===== config.mk =====
export PLATFORM = asap7
export DESIGN_NAME = i2c_master_read_byte
export DESIGN_NICKNAME = d
export VERILOG_FILES = /design/src/rtl/i2c_pkg.sv /design/src/rtl/i2c_master_read_byte.sv
export SDC_FILE = /design/constraint.sdc
export NUM_CORES = 1
export LEC_CHECK = 0
export ABC_AREA = 1
export BUFFER_PORTS_ARGS = -buffer_cell BUFx4_ASAP7_75t_R
export CORE_MARGIN = 1.2
export CORE_UTILIZATION = 53
export CORNER = BC
export DETAILED_ROUTE_END_ITERATION = 16
export PLACE_DENSITY = 0.78
export REMOVE_ABC_BUFFERS = 1
export SYNTH_ARGS = -nofsm -noshare
export SYNTH_HDL_FRONTEND = slang
export SYNTH_SLANG_ARGS = --single-unit

===== constraint.sdc =====
# times in ps, capacitances in fF
create_clock -name clock -period 190 [get_ports clock]
set_clock_uncertainty 10 [all_clocks]
set_input_delay 28.5 -clock clock [delete_from_list [all_inputs] [get_ports clock]]
set_output_delay 28.5 -clock clock [all_outputs]
set_load 0.5 [all_outputs]

===== src/rtl/i2c_pkg.sv =====
// Shared definitions for the I2C master read path: byte FSM states,
// ACK/NACK line levels and the default byte width.
package i2c_pkg;

   typedef enum logic [2:0] {
      IDLE,
      READ,
      ACK,
      DONE,
      WAIT_REL
   } state_t;

   localparam logic I2C_ACK  = 1'b0;
   localparam logic I2C_NACK = 1'b1;

   localparam int DEFAULT_BIT_COUNT = 8;

endpackage


===== src/rtl/i2c_master_read_byte.sv =====
// Byte-level read sequencer: collects BIT_COUNT bits MSB-first from the read-bit
// stage, then returns ACK/NACK through the write-bit stage.
// Optional per-stage watchdog: define I2C_READ_BYTE_WATCHDOG_EN.
//
// Handshake: bit_go/wbit_go are level enables held high while a sub-stage is
// wanted; bit_finish/wbit_finish are one-cycle completion pulses that are only
// honoured in READ/ACK respectively; finish (with error on failure) is a
// one-cycle pulse to the controller, after which go must drop before a new byte.
module i2c_master_read_byte
   import i2c_pkg::*;
#(
   parameter int BIT_COUNT  = DEFAULT_BIT_COUNT,
   parameter int WDT_CYCLES = 32
) (
   input  logic                 clock,
   input  logic                 reset_n,
   input  logic                 go,
   input  logic                 ack_en,
   output logic [BIT_COUNT-1:0] data_out,
   output logic                 finish,
   output logic                 error,
   output logic                 bit_go,
   input  logic                 bit_data,
   input  logic                 bit_finish,
   input  logic                 bit_error,
   output logic                 wbit_go,
   output logic                 wbit_data,
   input  logic                 wbit_finish
);

   localparam int CW = $clog2(BIT_COUNT + 1);
   localparam logic [CW-1:0] LAST_BIT = CW'(BIT_COUNT - 1);

   state_t               state_q, state_d;
   logic [BIT_COUNT-1:0] shift_q, shift_d;
   logic [CW-1:0]        cnt_q, cnt_d;
   logic                 ack_q, ack_d;
   logic [BIT_COUNT-1:0] data_d;
   logic                 finish_d, error_d, bit_go_d, wbit_go_d, wbit_data_d;
   logic                 wdt_clr;
   logic                 wdt_expired;

`ifdef I2C_READ_BYTE_WATCHDOG_EN
   localparam int WW = $clog2(WDT_CYCLES + 1);
   logic [WW-1:0] wdt_q;

   // Expires on the edge where the count would reach WDT_CYCLES.
   assign wdt_expired = (wdt_q == WW'(WDT_CYCLES - 1));

   always_ff @(posedge clock or negedge reset_n) begin
      if (!reset_n) begin
         wdt_q <= '0;
      end else if (wdt_clr) begin
         wdt_q <= '0;
      end else if ((state_q == READ) || (state_q == ACK)) begin
         wdt_q <= wdt_q + WW'(1);
      end
   end
`else
   logic unused_wdt;
   assign unused_wdt  = (WDT_CYCLES > 0) | wdt_clr;
   assign wdt_expired = 1'b0;
`endif

   always_ff @(posedge clock or negedge reset_n) begin
      if (!reset_n) begin
         state_q   <= IDLE;
         shift_q   <= '0;
         cnt_q     <= '0;
         ack_q     <= 1'b0;
         data_out  <= '0;
         finish    <= 1'b0;
         error     <= 1'b0;
         bit_go    <= 1'b0;
         wbit_go   <= 1'b0;
         wbit_data <= 1'b0;
      end else begin
         state_q   <= state_d;
         shift_q   <= shift_d;
         cnt_q     <= cnt_d;
         ack_q     <= ack_d;
         data_out  <= data_d;
         finish    <= finish_d;
         error     <= error_d;
         bit_go    <= bit_go_d;
         wbit_go   <= wbit_go_d;
         wbit_data <= wbit_data_d;
      end
   end

   always_comb begin
      state_d     = state_q;
      shift_d     = shift_q;
      cnt_d       = cnt_q;
      ack_d       = ack_q;
      data_d      = data_out;
      finish_d    = 1'b0;
      error_d     = 1'b0;
      bit_go_d    = bit_go;
      wbit_go_d   = wbit_go;
      wbit_data_d = wbit_data;
      wdt_clr     = 1'b0;

      case (state_q)
         IDLE: begin
            if (go) begin
               state_d  = READ;
               bit_go_d = 1'b1;
               ack_d    = ack_en;
               shift_d  = '0;
               cnt_d    = '0;
               wdt_clr  = 1'b1;
            end
         end
         READ: begin
            // Abort takes priority over a coincident bit_finish.
            if (!go) begin
               state_d   = IDLE;
               bit_go_d  = 1'b0;
               wbit_go_d = 1'b0;
               shift_d   = '0;
               cnt_d     = '0;
            end else if (bit_finish) begin
               wdt_clr = 1'b1;
               if (bit_error) begin
                  state_d  = DONE;
                  bit_go_d = 1'b0;
                  finish_d = 1'b1;
                  error_d  = 1'b1;
               end else begin
                  shift_d = {shift_q[BIT_COUNT-2:0], bit_data};
                  cnt_d   = cnt_q + CW'(1);
                  if (cnt_q == LAST_BIT) begin
                     state_d     = ACK;
                     bit_go_d    = 1'b0;
                     wbit_go_d   = 1'b1;
                     wbit_data_d = ack_q ? I2C_ACK : I2C_NACK;
                  end
               end
            end else if (wdt_expired) begin
               state_d  = DONE;
               bit_go_d = 1'b0;
               finish_d = 1'b1;
               error_d  = 1'b1;
            end
         end
         ACK: begin
            if (!go) begin
               state_d   = IDLE;
               bit_go_d  = 1'b0;
               wbit_go_d = 1'b0;
               shift_d   = '0;
               cnt_d     = '0;
            end else if (wbit_finish) begin
               state_d   = DONE;
               wbit_go_d = 1'b0;
               data_d    = shift_q;
               finish_d  = 1'b1;
            end else if (wdt_expired) begin
               state_d   = DONE;
               wbit_go_d = 1'b0;
               finish_d  = 1'b1;
               error_d   = 1'b1;
            end
         end
         DONE: begin
            state_d = WAIT_REL;
         end
         WAIT_REL: begin
            if (!go) begin
               state_d = IDLE;
            end
         end
         default: begin
            state_d = IDLE;
         end
      endcase
   end

endmodule


==> flow_summary.json, run 1 <==
{
  "antenna_cells": 0,
  "finalSetupViolations": 0,
  "core_area_um2": 43.7,
  "gr-total-overflow": 0,
  "path_buf_inv": 2,
  "vias": 1631,
  "crit_start": "state_q[0]$_DFFE_PN0P_",
  "grt_pass1_vias": 1471,
  "viasPerCell": 5.45,
  "synth_cell_type_count": 24,
  "slew_violations": 0,
  "synthFlopType": "DFFASRHQNx1",
  "layout_commonest_cell": "INVx1",
  "ys_warn_count": 1,
  "synth_area_um2": 24.5,
  "clock-root-buffer": "BUFx2",
  "die_h_um": 9.20,
  "die_w_um": 9.20,
  "slew_headroom": 0.821,
  "worst_setup_path_end_kind": "flop",
  "drive_gt1_frac": 0.267,
  "critPathTopFamily": "simple AND/OR/NAND/NOR gates",
  "hold_ws_ps": 7.83,
  "worstPathCellList": "INVx3 > NAND2x2 > NOR2x2 > NAND2x2 > NAND2x2 > NOR2x2 > BUFx6f > OAI21x1",
  "final_antenna_net_count": 0,
  "final_hold_viol_count": 0,
  "start_kind": "flop",
  "finish.instance_area_um2": 31.4,
  "finalNetCount": 258,
  "cts.sinks": 29,
  "cts_tree": "done",
  "async_flop_share": 1.00,
  "min_period_ps": 186,
  "cap_violations": 0,
  "path_class": "flop to flop",
  "path_clk_slew_ps": 20,
  "fp-row-count": 24,
  "place_congestion": 0.515,
  "clock_latency_ps": 37,
  "min_path_type": "primary input to flop",
  "drtIter0Drc": 16,
  "power.density_nw_per_um2": 34100,
  "avgSynthCellArea_um2": 0.135,
  "first_pass_iters": 2,
  "worst_slew_pin_slew_ps": 57.2,
  "drcViolationCount": 0,
  "critPathArrivalTime_ps": 199,
  "track_usage": 0.0575,
  "grt_max_degree": 30,
  "ys_seq_area_frac": 0.448,
  "fmax_mhz": 5380,
  "worstPathRequired_ps": 203,
  "wl_per_cell_um": 1.27,
  "path_max_fanout": 10,
  "finalCritPeriodShare": 0.979,
  "synth-seq-cells": 29,
  "placed_area_um2": 29.6,
  "numCtsBuffers": 5,
  "status": "completed",
  "grt_pass1_wl_um": 646,
  "htree_levels": 2,
  "dp_hpwl_um": 289,
  "mostFrequentLayoutCells": "INVx1 (35), DFFASRHQNx1 (29), TIEHIx1 (29)",
  "syn_inst": 181,
  "m2_length_um": 155,
  "cp_common_cell": "NAND2x2",
  "wl_m3_um": 186,
  "portBuffers": 20,
  "wl_um": 379,
  "slowest_delay_ps": 54,
  "wl_m4_um": 24,
  "start_util": 0.561,
  "crit_slowest_cell": "DFFASRHQNx1",
  "ir_drop_v": 0.00688,
  "cts_buffer_depth": 2,
  "syn2layout_area_growth_pct": 27.9,
  "rr_startpoint": "state_q[0]$_DFFE_PN0P_",
  "leakagePower_nw": 16.0,
  "dieArea_um2": 84.7,
  "ioPinCount": 21,
  "hp-start": "bit_error"
}
[worst register-to-register path: stages, from the launching register on]
cell and delay [ps]:
DFFASRHQNx1 54, INVx3 14, NAND2x2 11, NOR2x2 15, NAND2x2 15, NAND2x2 15
NOR2x2 10, BUFx6f 18, OAI21x1 11
[layout make-up]
class                           instances  area, um2
Clock buffer                            7      0.612
Clock inverter                          1     0.0729
Fill cell                             245       12.4
Inverter                               36       1.60
Multi-Input combinational cell        109       11.4
Sequential cell                        29       11.0
Tap cell                               48       1.40
Tie cell                               29       1.27
Timing Repair Buffer                   40       4.07
[repair_timing]
item                                    CTS  global route
endpoints found under the setup margin    0            17
gates resized for setup                   0             3
setup buffers                             0             6
hold buffers                              4             1
hold endpoints to repair                 32             7
[sequential cells by signal (all words and copies together) (netlist names), 3 cells and up]
| name | cells |
|---|---|
| state_q | 3 |
| cnt_q | 4 |
| data_out | 8 |
| shift_q | 8 |
[synthesized netlist by cell type, drive strengths merged, types with 2 or more instances]
| cell | number | area share |
|---|---|---|
| NAND2 | 33 | 0.13 |
| BUF | 6 | 0.027 |
| OA21 | 2 | 0.0083 |
| OR4 | 2 | 0.0083 |
| NAND3 | 3 | 0.020 |
| AOI21 | 3 | 0.014 |
| NOR2 | 26 | 0.10 |
| OAI21 | 22 | 0.10 |
| AND3 | 3 | 0.011 |
| AND2 | 3 | 0.011 |
| INV | 36 | 0.065 |
| DFFASRHQN | 29 | 0.45 |
| AO21 | 9 | 0.032 |
[per-stage QoR]
stage / total power [mW] / setup WS, ps / setup TNS, ps / utilization / std cells
2_1_floorplan: 0.706 / -22.4 / -219 / - / 203
3_3_place_gp: 0.879 / 3.60 / 0 / 0.676 / 280
3_5_place_dp: 0.881 / 3.16 / 0 / 0.676 / 280
4_1_cts: 1.03 / 0.407 / 0 / 0.698 / 292
5_1_grt: 1.11 / -0.660 / -1.08 / 0.717 / 299
6_report: 1.07 / 4.07 / 0 / 0.717 / 299
[cells by family after synthesis]
kind of cell / synth area share
and+or+nand+nor: 0.292
other: 0.00178
AOI/OAI and AO/OA: 0.159
buffers and inverters: 0.0922
xor gates and xnor gates: 0.00654
DFF: 0.448
[routing by layer]
| layer | vias up | part of all wire | track usage |
|---|---|---|---|
| M7 | - | 0 | 0 |
| M6 | 0 | 0 | 0 |
| M5 | 0 | 0.032 | 0.0211 |
| M4 | 17 | 0.063 | 0.0222 |
| M3 | 64 | 0.49 | 0.107 |
| M2 | 894 | 0.41 | 0.131 |
| M1 | 656 | - | - |
[report_power, final]
part,internal (mW),switching (mW)
Clock,0.0682,0.0799
Combinational,0.294,0.335
Sequential,0.248,0.0427
Total,0.611,0.458
[worst paths after layout]
path,endpoint,slack [ps],cells after the start
hold reg to reg,shift_q[0]$_DFFE_PN0P_,28,1
max in group asynchronous,shift_q[1]$_DFFE_PN0P_,141,3
min in group asynchronous,state_q[0]$_DFFE_PN0P_,12,3
setup / recovery,shift_q[4]$_DFFE_PN0P_,4,8
setup reg to reg,shift_q[4]$_DFFE_PN0P_,4,8
hold / removal,shift_q[7]$_DFFE_PN0P_,8,3
Power figures use the tool's default switching activity.
==> run 2, diff against run 1 <==
--- a/config.mk
+++ b/config.mk
@@ -8,10 +8,12 @@
 export ABC_AREA = 1
 export BUFFER_PORTS_ARGS = -buffer_cell BUFx4_ASAP7_75t_R
 export CORE_MARGIN = 1.2
-export CORE_UTILIZATION = 53
+export CORE_UTILIZATION = 54
 export CORNER = BC
+export CTS_BUF_LIST = BUFx4_ASAP7_75t_R BUFx8_ASAP7_75t_R
+export CTS_CLUSTER_SIZE = 12
 export DETAILED_ROUTE_END_ITERATION = 16
-export PLACE_DENSITY = 0.78
+export PLACE_DENSITY = 0.79
 export REMOVE_ABC_BUFFERS = 1
 export SYNTH_ARGS = -nofsm -noshare
 export SYNTH_HDL_FRONTEND = slang
==> run 2 against run 1 <==
Against the previous run:
- via count shrank 2.2%
- clock power rose by 22%
- sequential share of layout area shrank 0.34 points
- first-iteration DRC count down 19%
- final cell count rose by 1.0%
- final area rose by 0.98%
- critical endpoint is now cnt_q[3]$_DFFE_PN0P_
- largest power group unchanged
==> flow_summary.json, run 2 (synthesis gave the netlist of run 1 again) <==
{
  "grt_pass1_wl_um": 674,
  "slew_violations": 0,
  "worst_slew_pin_slew_ps": 51.9,
  "multi_input_area_um2": 11.3,
  "clock_latency_ps": 40,
  "reg.largest.list": "data_out (8), shift_q (8), cnt_q (4)",
  "critPathArrivalTime_ps": 203,
  "final_util": 0.730,
  "finalSetupViolations": 0,
  "vias": 1595,
  "wl_per_cell_um": 1.29,
  "p_int_mw": 0.639,
  "seqPwrFrac": 0.277,
  "finalNetCount": 261,
  "syn2layout_area_growth_pct": 29.2,
  "dr.max_layer_used": "M5",
  "status": "completed",
  "portBuffers": 20,
  "register_area_um2": 11.0,
  "min_path_cells": 3,
  "dieArea_um2": 83.5,
  "final_antenna_net_count": 0,
  "slew_headroom": 0.838,
  "wl_m3_um": 194,
  "final_hold_viol_count": 0,
  "grt_pass1_vias": 1585,
  "start_util": 0.565,
  "track_usage": 0.0616,
  "finalCritPeriodShare": 0.984,
  "wl_um": 391,
  "timing.rr.end": "cnt_q[3]$_DFFE_PN0P_",
  "leakagePower_nw": 16.3,
  "finish.instance_area_um2": 31.7,
  "cts_tree": "done",
  "min_period_ps": 187,
  "reg2reg_setup_slack_ps": 3,
  "path_max_fanout": 10,
  "gr-total-overflow": 0,
  "layout_commonest_cell": "INVx1",
  "clock_power_share": 0.165,
  "drcViolationCount": 0,
  "wl_m4_um": 26,
  "antenna_cells": 0,
  "place_congestion": 0.505,
  "drtIter0Drc": 13,
  "ioPinCount": 21,
  "switching_share": 0.417,
  "start_kind": "flop",
  "min_path_type": "primary input to flop",
  "crit_start": "state_q[0]$_DFFE_PN0P_",
  "clock-root-buffer": "BUFx4",
  "hold_ws_ps": 5.55,
  "ir_drop_v": 0.00675,
  "mostFrequentLayoutCells": "INVx1 (34), DFFASRHQNx1 (29), TIEHIx1 (29)",
  "fin_ws_ps": 3.00,
  "worst_setup_path_end_kind": "flop",
  "die_w_um": 9.14,
  "viasPerCell": 5.28,
  "worst_r2r_path_depth": 8,
  "fill_cells": 245,
  "min_to": "shift_q[7]$_DFFE_PN0P_",
  "pre_cts_ws_ps": 2.55,
  "cap_violations": 0,
  "grt_max_degree": 23,
  "numCtsBuffers": 5,
  "p_switching_mw": 0.457,
  "m2_length_um": 157,
  "core_area_um2": 43.4,
  "cts.sinks": 29,
  "worstPathRequired_ps": 206,
  "die_h_um": 9.14,
  "dp_hpwl_um": 302,
  "p_comb_frac": 0.558,
  "drive_gt1_frac": 0.276,
  "cts_buffer_depth": 2,
  "fmax_mhz": 5350,
  "placed_area_um2": 29.6,
  "first_pass_iters": 2,
  "path_clk_slew_ps": 14,
  "rr_startpoint": "state_q[0]$_DFFE_PN0P_",
  "htree_levels": 2,
  "power.density_nw_per_um2": 34600,
  "fp-row-count": 24,
  "path_class": "flop to flop",
  "hp-start": "bit_error"
}
==> run 2: through the flow <==
step           instances  total power [mW]  setup TNS [ps]
2_1_floorplan        203             0.706            -219
3_3_place_gp         281             0.882               0
3_5_place_dp         281             0.886               0
4_1_cts              295              1.07               0
5_1_grt              302              1.14           -16.2
6_report             302              1.10               0
==> run 2: worst max-delay path, cell delays in order (launching register included) <==
cell and delay [ps]:
DFFASRHQNx1 51, BUFx6f 18, NAND2x1 13, NOR2x2 14
NAND2x2 11, NAND2x2 13, NOR2x2 11, BUFx6f 18
OAI21x1 10
==> run 2: worst max path at each step <==
| stage | end | slack (ps) | cells past startpoint |
|---|---|---|---|
| after global placement | cnt_q[2]$_DFFE_PN0P_ | 4 | 7 |
| after global routing | shift_q[7]$_DFFE_PN0P_ | -2 | 7 |
| after CTS | state_q[0]$_DFFE_PN0P_ | 1 | 6 |
| after detailed placement | cnt_q[2]$_DFFE_PN0P_ | 3 | 7 |
| after floorplan | wbit_data$_DFFE_PN0P_ | -22 | 7 |
| final | cnt_q[3]$_DFFE_PN0P_ | 3 | 8 |
==> run 2: power by group through the flow <==
stage / Clock, mW / Combinational (mW) / Sequential (mW)
2_1_floorplan: 0 / 0.398 / 0.308
3_3_place_gp: 0 / 0.574 / 0.307
3_5_place_dp: 0 / 0.578 / 0.308
4_1_cts: 0.183 / 0.582 / 0.303
5_1_grt: 0.190 / 0.641 / 0.307
6_report: 0.181 / 0.611 / 0.304
==> run 2: timing repair <==
item                                    4_1_cts  5_1_grt
hold buffers                                  6        0
gates resized for setup                       0        3
endpoints found under the hold margin        32        0
setup buffers                                 0        7
endpoints found under the setup margin        0       16
==> run 2: layout make-up <==
cell class	instances	area share
well taps	48	0.0442
inverters	36	0.0511
multi-input cells	109	0.358
repair buffers	43	0.133
tie cells	29	0.0400
clock buffers	7	0.0249
clock inverters	1	0.00230
flip-flops and latches	29	0.347
==> run 2: per-layer routing <==
layer | up-vias | track usage
M1 | 662 | -
M2 | 850 | 0.135
M3 | 65 | 0.121
M4 | 18 | 0.0205
M5 | 0 | 0.0232
M6 | 0 | 0
M7 | - | 0
